--- src/rtl/axis_constant_multi.sv ---
// Multi-channel AXI-stream constant source: N_CONSTANTS value/dest channels programmed over AXI-lite,
// emitted as a batch on each sync pulse. Optional macro AXIS_CONSTANT_MULTI_LAST_EN drives tlast on the final beat.
module axis_constant_multi #(
    parameter int N_CONSTANTS    = 4,
    parameter int CONSTANT_WIDTH = 32,
    parameter int DEST_WIDTH     = 8
) (
    input  logic                      clock,
    input  logic                      reset,
    input  logic                      sync,

    output logic                      const_out_valid,
    input  logic                      const_out_ready,
    output logic [CONSTANT_WIDTH-1:0] const_out_data,
    output logic [DEST_WIDTH-1:0]     const_out_dest,
    output logic                      const_out_last,

    input  logic [31:0]               axil_awaddr,
    input  logic                      axil_awvalid,
    output logic                      axil_awready,
    input  logic [31:0]               axil_wdata,
    input  logic [3:0]                axil_wstrb,
    input  logic                      axil_wvalid,
    output logic                      axil_wready,
    output logic [1:0]                axil_bresp,
    output logic                      axil_bvalid,
    input  logic                      axil_bready,
    input  logic [31:0]               axil_araddr,
    input  logic                      axil_arvalid,
    output logic                      axil_arready,
    output logic [31:0]               axil_rdata,
    output logic [1:0]                axil_rresp,
    output logic                      axil_rvalid,
    input  logic                      axil_rready
);

    // state | meaning
    // IDLE  | waiting for a sync pulse with something pending or auto-enabled
    // EMIT  | presenting the lowest remaining batch channel on const_out
    localparam logic [0:0] ST_IDLE = 1'b0;
    localparam logic [0:0] ST_EMIT = 1'b1;

    localparam int IDX_W = (N_CONSTANTS > 1) ? $clog2(N_CONSTANTS) : 1;

    logic [31:0]            reg_low  [N_CONSTANTS];
    logic [31:0]            reg_high [N_CONSTANTS];
    logic [31:0]            reg_dest [N_CONSTANTS];
    logic [N_CONSTANTS-1:0] auto_mask;
    logic [N_CONSTANTS-1:0] pending;
    logic [N_CONSTANTS-1:0] batch;
    logic [0:0]             state;

    logic                   wr_en;
    logic                   rd_en;
    logic [27:0]            wr_blk;
    logic [1:0]             wr_off;
    logic [27:0]            rd_blk;
    logic [1:0]             rd_off;
    logic [31:0]            rd_word;
    logic [N_CONSTANTS-1:0] trig_bits;

    logic [N_CONSTANTS-1:0] snap;
    logic [IDX_W-1:0]       cur_idx;
    logic [N_CONSTANTS-1:0] batch_rem;
    logic [N_CONSTANTS-1:0] load_sel;
    logic [IDX_W-1:0]       load_idx;
    logic [N_CONSTANTS-1:0] load_rest;
    logic [63:0]            load_full;

    function automatic logic [IDX_W-1:0] lowest_set(input logic [N_CONSTANTS-1:0] v);
        lowest_set = '0;
        for (int i = N_CONSTANTS - 1; i >= 0; i--) begin
            if (v[i]) lowest_set = IDX_W'(i);
        end
    endfunction

    function automatic logic [31:0] strb_merge(input logic [31:0] old_val,
                                               input logic [31:0] new_val,
                                               input logic [3:0]  strb);
        strb_merge = old_val;
        for (int b = 0; b < 4; b++) begin
            if (strb[b]) strb_merge[8*b +: 8] = new_val[8*b +: 8];
        end
    endfunction

    // Write channel accepts address and data together, one outstanding response.
    assign wr_en        = axil_awvalid && axil_wvalid && !axil_bvalid;
    assign axil_awready = wr_en;
    assign axil_wready  = wr_en;
    assign axil_bresp   = 2'b00;
    assign rd_en        = axil_arvalid && !axil_rvalid;
    assign axil_arready = rd_en;
    assign axil_rresp   = 2'b00;

    assign wr_blk = axil_awaddr[31:4];
    assign wr_off = axil_awaddr[3:2];
    assign rd_blk = axil_araddr[31:4];
    assign rd_off = axil_araddr[3:2];

    assign trig_bits = (wr_en && wr_blk == 28'(N_CONSTANTS) && wr_off == 2'd0)
                       ? axil_wdata[N_CONSTANTS-1:0] : '0;

    always_comb begin
        rd_word = '0;
        for (int i = 0; i < N_CONSTANTS; i++) begin
            if (rd_blk == 28'(i)) begin
                case (rd_off)
                    2'd0:    rd_word = reg_low[i];
                    2'd1:    rd_word = reg_high[i];
                    2'd2:    rd_word = reg_dest[i];
                    default: rd_word = '0;
                endcase
            end
        end
        if (rd_blk == 28'(N_CONSTANTS)) begin
            case (rd_off)
                2'd1:    rd_word[N_CONSTANTS-1:0] = auto_mask;
                2'd2:    rd_word[N_CONSTANTS:0]   = {state == ST_EMIT, pending};
                default: rd_word = '0;
            endcase
        end
    end

    always_ff @(posedge clock) begin
        if (!reset) begin
            for (int i = 0; i < N_CONSTANTS; i++) begin
                reg_low[i]  <= '0;
                reg_high[i] <= '0;
                reg_dest[i] <= '0;
            end
            auto_mask <= '0;
        end else if (wr_en) begin
            for (int i = 0; i < N_CONSTANTS; i++) begin
                if (wr_blk == 28'(i)) begin
                    case (wr_off)
                        2'd0:    reg_low[i]  <= strb_merge(reg_low[i],  axil_wdata, axil_wstrb);
                        2'd1:    reg_high[i] <= strb_merge(reg_high[i], axil_wdata, axil_wstrb);
                        2'd2:    reg_dest[i] <= strb_merge(reg_dest[i], axil_wdata, axil_wstrb);
                        default: ;
                    endcase
                end
            end
            if (wr_blk == 28'(N_CONSTANTS) && wr_off == 2'd1) begin
                auto_mask <= axil_wdata[N_CONSTANTS-1:0];
            end
        end
    end

    always_ff @(posedge clock) begin
        if (!reset) begin
            axil_bvalid <= 1'b0;
            axil_rvalid <= 1'b0;
            axil_rdata  <= '0;
        end else begin
            if (wr_en) begin
                axil_bvalid <= 1'b1;
            end else if (axil_bready) begin
                axil_bvalid <= 1'b0;
            end
            if (rd_en) begin
                axil_rvalid <= 1'b1;
                axil_rdata  <= rd_word;
            end else if (axil_rready) begin
                axil_rvalid <= 1'b0;
            end
        end
    end

    // A trigger write landing with sync is folded into the snapshot.
    always_comb begin
        snap                = pending | trig_bits | auto_mask;
        cur_idx             = lowest_set(batch);
        batch_rem           = batch;
        batch_rem[cur_idx]  = 1'b0;
        load_sel            = (state == ST_IDLE) ? snap : batch_rem;
        load_idx            = lowest_set(load_sel);
        load_rest           = load_sel;
        load_rest[load_idx] = 1'b0;
        load_full           = {reg_high[load_idx], reg_low[load_idx]};
    end

    always_ff @(posedge clock) begin
        if (!reset) begin
            state           <= ST_IDLE;
            batch           <= '0;
            pending         <= '0;
            const_out_valid <= 1'b0;
            const_out_data  <= '0;
            const_out_dest  <= '0;
`ifdef AXIS_CONSTANT_MULTI_LAST_EN
            const_out_last  <= 1'b0;
`endif
        end else begin
            case (state)
                ST_IDLE: begin
                    if (sync && snap != '0) begin
                        batch           <= snap;
                        pending         <= '0;
                        const_out_valid <= 1'b1;
                        const_out_data  <= load_full[CONSTANT_WIDTH-1:0];
                        const_out_dest  <= reg_dest[load_idx][DEST_WIDTH-1:0];
`ifdef AXIS_CONSTANT_MULTI_LAST_EN
                        const_out_last  <= (load_rest == '0);
`endif
                        state           <= ST_EMIT;
                    end else begin
                        pending <= pending | trig_bits;
                    end
                end
                ST_EMIT: begin
                    // Sync is ignored here; triggers wait in pending for the next slot.
                    pending <= pending | trig_bits;
                    if (const_out_valid && const_out_ready) begin
                        batch <= batch_rem;
                        if (batch_rem == '0) begin
                            const_out_valid <= 1'b0;
                            state           <= ST_IDLE;
                        end else begin
                            const_out_data  <= load_full[CONSTANT_WIDTH-1:0];
                            const_out_dest  <= reg_dest[load_idx][DEST_WIDTH-1:0];
`ifdef AXIS_CONSTANT_MULTI_LAST_EN
                            const_out_last  <= (load_rest == '0);
`endif
                        end
                    end
                end
                default: state <= ST_IDLE;
            endcase
        end
    end

`ifndef AXIS_CONSTANT_MULTI_LAST_EN
    assign const_out_last = 1'b0;
`endif

    logic unused_ok;
    assign unused_ok = ^{axil_awaddr[1:0], axil_araddr[1:0], load_full, load_rest};

endmodule
--- config.mk ---
export PLATFORM = ihp-sg13g2
export DESIGN_NAME = axis_constant_multi
export DESIGN_NICKNAME = d
export VERILOG_FILES = /design/src/rtl/axis_constant_multi.sv
export SDC_FILE = /design/constraint.sdc
export NUM_CORES = 1
export LEC_CHECK = 0
export ABC_AREA = 1
export BUFFER_PORTS_ARGS = -buffer_cell sg13g2_buf_2
export CORE_UTILIZATION = 30
export CTS_CLUSTER_DIAMETER = 80
export DETAILED_ROUTE_END_ITERATION = 6
export PLACE_DENSITY_LB_ADDON = 0.05
export SYNTH_ARGS = -nofsm -noshare
export SYNTH_HDL_FRONTEND = slang
export SYNTH_SLANG_ARGS = --single-unit
--- constraint.sdc ---
create_clock -name clock -period 6.1 [get_ports clock]
set_clock_uncertainty 0.2 [all_clocks]
set_input_delay 1.22 -clock clock [delete_from_list [all_inputs] [get_ports clock]]
set_output_delay 1.22 -clock clock [all_outputs]
set_load 0.05 [all_outputs]
==> results of run 1 <==
-- sequential cells by signal, indices dropped and copies added, names as in the netlist, 8 cells and up --
signal and count:
reg_high 128, reg_low 128, reg_dest 128, const_out_dest 8, const_out_data 32, axil_rdata 32
-- per-stage QoR --
| stage | cell area, um^2 | std cells | utilization (%) |
|---|---|---|---|
| after floorplan | 50400 | 3683 | - |
| after global placement | 51100 | 3906 | 32.9 |
| after detailed placement | 51100 | 3906 | 32.9 |
| after CTS | 55100 | 4008 | 35.5 |
| after global routing | 55100 | 4008 | 35.5 |
| final | 55100 | 4008 | 35.5 |
-- worst max-delay path: cells and delay by family --
family,cells,cell delay [ns]
AOI/OAI and AO/OA,2,0.18
buffers and inverters,4,0.81
and+or+nand+nor,11,1.81
-- cell usage after synthesis, types with 3 or more instances --
| cell | n |
|---|---|
| sg13g2_a21oi_1 | 66 |
| sg13g2_buf_1 | 124 |
| sg13g2_nor2_1 | 73 |
| sg13g2_buf_2 | 102 |
| sg13g2_a21oi_2 | 42 |
| sg13g2_nand3_1 | 642 |
| sg13g2_a221oi_1 | 28 |
| sg13g2_nand2_2 | 107 |
| sg13g2_nand2_1 | 393 |
| sg13g2_buf_4 | 58 |
| sg13g2_a22oi_1 | 40 |
| sg13g2_nor2_2 | 12 |
| sg13g2_inv_1 | 428 |
| sg13g2_nor3_1 | 13 |
| sg13g2_o21ai_1 | 486 |
| sg13g2_buf_16 | 9 |
| sg13g2_nor4_1 | 17 |
| sg13g2_nand2b_1 | 46 |
| sg13g2_and2_1 | 3 |
| sg13g2_nor2b_1 | 16 |
| sg13g2_nand4_1 | 4 |
| sg13g2_dfrbpq_1 | 472 |
| sg13g2_buf_8 | 14 |
-- path summary, 6_finish.rpt --
check	startpoint	to	slack, ns	depth (start not counted)
max	axil_wvalid	const_out_data[22]$_SDFFE_PN0P_	2.06	17
min	reg_dest[2][29]$_SDFFCE_PN0P_	reg_dest[2][29]$_SDFFCE_PN0P_	0.1	2
max reg2reg	axil_bvalid$_SDFFE_PN0P_	const_out_data[22]$_SDFFE_PN0P_	2.78	17
min reg2reg	reg_dest[2][29]$_SDFFCE_PN0P_	reg_dest[2][29]$_SDFFCE_PN0P_	0.1	2
-- logic make-up (layout without fill, tap and decap cells) --
group	count (synthesis)	in the layout	share of synthesized area [%]
AO/OA/AOI/OAI	663	663	13.8
buffers and inverters	739	1064	12.3
flip-flops	472	472	49.3
other	2	477	0.0309
AND/OR/NAND/NOR	1332	1332	24.6
-- routing by layer --
layer,part of all wire [%],global-route usage (%),vias up
Metal5,0.039,0,-
Metal4,2.6,0.223,8
Metal3,49,16.3,418
Metal2,49,20.6,10500
Metal1,-,-,12000
-- power breakdown --
group / switching [W] / internal (W)
Combinational: 0.000234 / 0.0000593
Clock: 0.00104 / 0.00203
Sequential: 0.00000503 / 0.00421
-- layout make-up --
cell class,instances,area (um^2),area share (%)
flip-flops and latches,472,23100,42.0
multi-input cells,1995,18000,32.7
repair buffers,530,4180,7.59
clock buffers,88,3860,7.01
tie cells,477,3460,6.29
inverters,432,2370,4.30
clock inverters,14,81.6,0.148
==> implementation parameters, run 1 <==
Parameter                              Value

Timing
  Minimum clock period ... between 4 and 5 ns
  Share of the clock period used by the worst path after layout ... 66.3%
  Setup total negative slack ... 0 ns
  Min Hold Slack ... 0.0951 ns
  Max-slew violation count ... 0
  Worst slew margin ... between 70% and 80%
  Worst-case setup margin in the final layout ... around 2.1 ns
  Setup-failing EPs final ... 0
  Max-fanout violation count ... 1
  Highest Clock Rate ... 247 MHz
  Slew at the pin closest to its max-slew limit ... about 0.73 ns
  RSZ-0062 raised after global routing ... no
  Number of hold-slack violations in the final timing report ... 0

Synth
  Sequential share of the synthesized area ... slightly below 50%
  Flip-flop and latch count after synthesis ... between 400 and 500
  Average instance area after synthesis ... 14.6 um^2
  Area leader, netlist ... sg13g2_dfrbpq_1
  Gate Count Post-Synth ... between 3k and 4k
  Synthesis warning total ... 1
  Summed instance area of the synthesized netlist ... around 47,000 um^2
  Area contributors post-synth ... sg13g2_dfrbpq_1, sg13g2_nand3_1, sg13g2_o21ai_1
  Leading register cell type out of synthesis ... sg13g2_dfrbpq_1
  Number of distinct standard cells referenced by the synthesized netlist ... 33
  Portion of synthesized cell area occupied by the leading cell type ... a little under 50%

Clocking
  Number of H-tree levels ... 4
  Inserted Clock Buffers ... 81
  CTS hold repair buffers ... 0
  CTS sink count ... 472
  Skew-Pair Late Insertion Delay ... 0.34 ns
  Clk root buf ... sg13g2_buf_16
  Reg clk slew, reported paths ... roughly 0.020 ns
  Count of cells resized by post-cts repair ... 0
  Number of buffers inserted to repair setup after CTS ... 0
  TritonCTS clock tree ... done
  Clock buffer depth ... 3

Critical path
  WS Path Type ... in2reg
  Sort of element at the start of the critical path ... primary input
  Critical path endpoint category ... register
  Worst-path fanout max ... 8
  Crit path required time ... 6.11 ns
  CP cell instances ... buf_2 -> nand3_1 -> nor2_1 -> nand3_1 -> nor2_2 -> and2_1 -> a21oi_2 -> nand2_2 -> nand2_2 -> buf_1 -> nand2_2 -> buf_1 -> buf_1 -> nand2_2 -> nand3_1 -> nand2_1 -> a21oi_2
  Largest stage delay, worst path ... 0.40 ns
  Arrival time at the worst endpoint ... around 4 ns
  Cell with the most instances on the worst path ... sg13g2_nand2_2
  Critical Path Slowest Stage Cell ... sg13g2_nand3_1

Status
  Failing checks ... fanout limit
  Run status ... complete, but fails checks

Route
  Routed via count divided by cell count ... roughly 5.7
  Final wirelength ... between 100,000 and 150,000 um
  Number of routed nets with antenna violations ... 0
  Vias after detailed routing ... between 20k and 25k
  Residual DRC count ... 0
  Metal3 wirelength from detailed routing ... between 60,000 and 70,000 um
  Metal2 Wirelength ... around 64,000 um
  Metal4 Routed Length ... 3430 um
  Initial detailed-routing violation count ... 1,204
  Avg WL per Cell ... roughly 33 um
  Pre-antenna DRT Iters ... 5

Floorplanning
  IO Count ... between 150 and 200
  Core Footprint ... ~160,000 um^2
  Number of tap instances ... 0
  Starting utilization of the core area ... a little under a third
  Area of the die ... 185,000 um^2
  # rows ... 104
  Die H ... about 430 um
  Die span in x ... 430 um

Place
  Count of buffers inserted at the top-level ports ... ~180
  Total half-perimeter wirelength after legalization and detailed placement ... approximately 110,000 um
  Gp weighted congestion ... between 0.5 and 0.6
  Worst Setup Slack post-DPL ... 1.47 ns

Power and ir drop
  Ratio of total power to cell area ... between 100 and 150 nW/um^2
  Standby leakage power ... between 6000 and 7000 nW
  IR Drop Worst-Case VDD ... between 9 and 10 mV
  Sum of internal, switching and leakage power ... between 0.007 and 0.008 W

Global routing
  GRT Residual Overflow ... 0
  Vias in the first global route ... ~24k
  Pin count of the biggest net entering global routing ... 17
  Antenna violations before repair ... 1
  Wire length of the first global-routing pass ... 190,000 um
  Overall routing resource usage ... 9.20%

Cells and area
  Proportion of layout cells with a drive suffix above 1 ... ~11%
  Layout Area Growth over Synthesis ... 17.4%
  Filler Cells Inserted ... around 10k
  Net count of the finished layout ... slightly above 4k
  Antenna diodes ... 0
  Most common cell after layout, fill and taps aside ... sg13g2_nand3_1
  Most used cells in the layout excluding fill and tap cells ... sg13g2_nand3_1, sg13g2_o21ai_1, sg13g2_dfrbpq_1, sg13g2_tiehi, sg13g2_inv_1

Worst hold path
  Kind of path behind the tightest hold check ... reg2reg

Job
  Number of violations of the max-capacitance limit ... 0
(Power assumes the default switching activity.)
==> run 2: changes to the inputs <==
Clock period 6.1 ns to 3.9 ns, I/O delays scaled along.
==> run 2 against run 1 <==
Sequential share of layout area decreased by 0.52 points. The run still ends with fanout limit unresolved. Worst setup slack got worse by 1.4 ns. Non-clock buffer count increased by 57. Flip-flop and latch count unchanged. Global-route usage increased by 0.15 points. Via count increased by 1.1%. Critical path type unchanged. Combinational power increased by 63%. Cell area increased by 1.3%. Utilization increased by 0.45 points.
==> implementation parameters, run 2 (same netlist as run 1, synthesis figures left out) <==
Parameter                              Value

Status
  Run status ... complete, but fails checks
  Failing checks ... fanout limit

Power and ir drop
  Reg power frac ... 55.4% (about the same)
  IR Drop Worst-Case VDD ... 5.16 mV (-44%)
  Part of the power in combinational logic ... 4.0% (about the same)
  Net switching power of the design ... 0.00204 W (+59%)
  Clk network pwr share ... 40.6% (about the same)
  Sum of internal, switching and leakage power ... 0.0119 W (+57%)
  Ratio of total power to cell area ... 213 nW/um^2 (+55%)
  Standby leakage power ... 6430 nW (-0.18%)
  Internal power consumption ... 0.00985 W (+56%)
  Share of total power consumed by net switching ... 17.1% (+0.26 points)

Route
  Final wirelength ... 135,000 um (+2.2%)
  Routed via count divided by cell count ... 5.70 (-0.20%)
  Residual DRC count ... 0 (unchanged)
  Metal4 Routed Length ... 3480 um (+1.4%)
  Initial detailed-routing violation count ... 1,184 (-1.7%)
  Metal3 wirelength from detailed routing ... 65,700 um (+1.7%)
  Avg WL per Cell ... 33.3 um (+0.85%)
  Metal2 Wirelength ... 66,200 um (+2.8%)
  Number of routed nets with antenna violations ... 0 (unchanged)
  Pre-antenna DRT Iters ... 4 (-1)
  Vias after detailed routing ... 23.2k (+1.1%)

Timing
  Number of hold-slack violations in the final timing report ... 0 (unchanged)
  RSZ-0062 raised after global routing ... no
  Worst slew margin ... 73.6% (+2.6 points)
  Setup-failing EPs final ... 0 (unchanged)
  Max-fanout violation count ... 1 (unchanged)
  Max-slew violation count ... 0 (unchanged)
  Highest Clock Rate ... 313 MHz
  Setup total negative slack ... 0 ns (unchanged)
  Slew at the pin closest to its max-slew limit ... 0.663 ns (-0.0663 ns)
  Share of the clock period used by the worst path after layout ... about four fifths
  Minimum clock period ... between 3 and 4 ns
  Worst-case setup margin in the final layout ... 0.704 ns (-1.35 ns)
  Min Hold Slack ... 0.0927 ns (-0.00243 ns)

Clocking
  Clk root buf ... sg13g2_buf_16
  Skew-Pair Late Insertion Delay ... 0.34 ns (about the same)
  Number of buffers inserted to repair setup after CTS ... 0 (unchanged)
  CTS hold repair buffers ... 0 (unchanged)
  Count of cells resized by post-cts repair ... 0 (unchanged)
  Inserted Clock Buffers ... 81 (unchanged)
  Number of H-tree levels ... 4 (unchanged)
  Reg clk slew, reported paths ... 0.02 ns (about the same)
  TritonCTS clock tree ... done
  Clock buffer depth ... 3 (unchanged)
  CTS sink count ... 472 (unchanged)

Critical path
  Arrival time at the worst endpoint ... 3.21 ns (-0.84 ns)
  Crit path required time ... 3.92 ns (-2.19 ns)
  Critical path endpoint category ... register
  Sort of element at the start of the critical path ... primary input
  Worst-path fanout max ... 8 (unchanged)
  WS Path Type ... in2reg

Global routing
  GRT Residual Overflow ... 0 (unchanged)
  Wire length of the first global-routing pass ... 192,000 um (+1.0%)
  Vias in the first global route ... 23.6k (-0.093%)
  Pin count of the biggest net entering global routing ... 17 (unchanged)
  Antenna violations before repair ... 0 (-1)
  Overall routing resource usage ... 9.35% (+0.15 points)

Place
  Total half-perimeter wirelength after legalization and detailed placement ... 107,000 um (+1.6%)
  Worst Setup Slack post-DPL ... 0.231 ns (-1.24 ns)
  Gp weighted congestion ... 0.506 (-1.4%)
  Count of buffers inserted at the top-level ports ... 182 (unchanged)
  Placed cell count ... 3,963 (+1.5%)

Job
  Number of violations of the max-capacitance limit ... 0 (unchanged)

Cells and area
  Layout Area Growth over Synthesis ... 18.9%
  Biggest registers after layout ... reg_dest (128), reg_high (128), reg_low (128)
  Most used cells in the layout excluding fill and tap cells ... sg13g2_nand3_1, sg13g2_o21ai_1, sg13g2_dfrbpq_1, sg13g2_tiehi, sg13g2_inv_1
  Most common cell after layout, fill and taps aside ... sg13g2_nand3_1
  Count of placed standard cells in the final layout, fillers left out ... 4,062 (+1.3%)
  Net count of the finished layout ... 4,155 (+1.4%)
  Antenna diodes ... 0 (unchanged)
  Filler Cells Inserted ... 10.2k (-1.3%)
  Proportion of layout cells with a drive suffix above 1 ... 12.5% (+1.4 points)

Floorplanning
  Die H ... 430 um (unchanged)
  Die span in x ... 430 um (unchanged)
  # rows ... 104 (unchanged)
  IO Count ... 192 (unchanged)
  Starting utilization of the core area ... 30.2% (unchanged)
  Number of tap instances ... 0 (unchanged)
  Area of the die ... 185,000 um^2 (unchanged)
  Core Footprint ... 155,000 um^2 (unchanged)

Worst hold path
  Kind of path behind the tightest hold check ... reg2reg
## run 2: changes by cell type in the layout (fill, tap and decap cells not counted), sizes merged
cell,change
buf,+56
inv,-2
## run 2: power groups by stage
stage | Clock, W | Sequential (W) | Combinational (W)
after floorplan | 0 | 0.00668 | 0.000249
after global placement | 0 | 0.00665 | 0.000474
after detailed placement | 0 | 0.00665 | 0.000476
after CTS | 0.00488 | 0.00659 | 0.000478
after global routing | 0.00507 | 0.00659 | 0.000533
final | 0.00482 | 0.00659 | 0.000477
## run 2: critical path, cell delays in order
cell and delay (ns):
sg13g2_buf_2 0.06, sg13g2_nor2_1 0.06, sg13g2_nand2_1 0.26, sg13g2_buf_1 0.16, sg13g2_nor2_1 0.07, sg13g2_nand3_1 0.20, sg13g2_nor2_2 0.22, sg13g2_and2_1 0.18
sg13g2_a21oi_2 0.08, sg13g2_nand2_2 0.06, sg13g2_nand2_2 0.13, sg13g2_buf_1 0.24, sg13g2_buf_1 0.20, sg13g2_buf_1 0.17, sg13g2_nand3_1 0.08, sg13g2_nand3_1 0.11
sg13g2_nand2_1 0.08, sg13g2_a21oi_2 0.06
## run 2: through the flow
stage | instance area [um^2] | util, %
finish | 55800 | 35.9
global route | 55800 | 35.9
CTS | 55800 | 35.9
detailed placement | 51900 | 33.4
global placement | 51900 | 33.4
floorplan | 50400 | -
## run 2: layout make-up
cell class              count  area (um^2)  share of cell area, %
tie cells                 477         3460                   6.21
repair buffers            587         4900                   8.79
clock inverters            12         79.8                  0.143
multi-input cells        1995        18000                   32.3
inverters                 432         2370                   4.24
clock buffers              87         3840                   6.88
flip-flops and latches    472        23100                   41.5
## run 2: per-layer routing
metal / vias up / part of all wire [%] / track usage (%)
Metal2: 10600 / 49 / 21.0
Metal3: 431 / 49 / 16.6
Metal5: - / 0.016 / 0
Metal4: 4 / 2.6 / 0.151
Metal1: 12100 / - / -
## run 2: worst paths after layout
path | start | end | slack, ns | cells after the start
max | axil_awaddr[18] | const_out_data[8]$_SDFFE_PN0P_ | 0.70 | 18
max reg2reg | axil_bvalid$_SDFFE_PN0P_ | const_out_data[8]$_SDFFE_PN0P_ | 1.19 | 17
min | batch[3]$_SDFFE_PN0P_ | batch[3]$_SDFFE_PN0P_ | 0.09 | 2
min reg2reg | batch[3]$_SDFFE_PN0P_ | batch[3]$_SDFFE_PN0P_ | 0.09 | 2
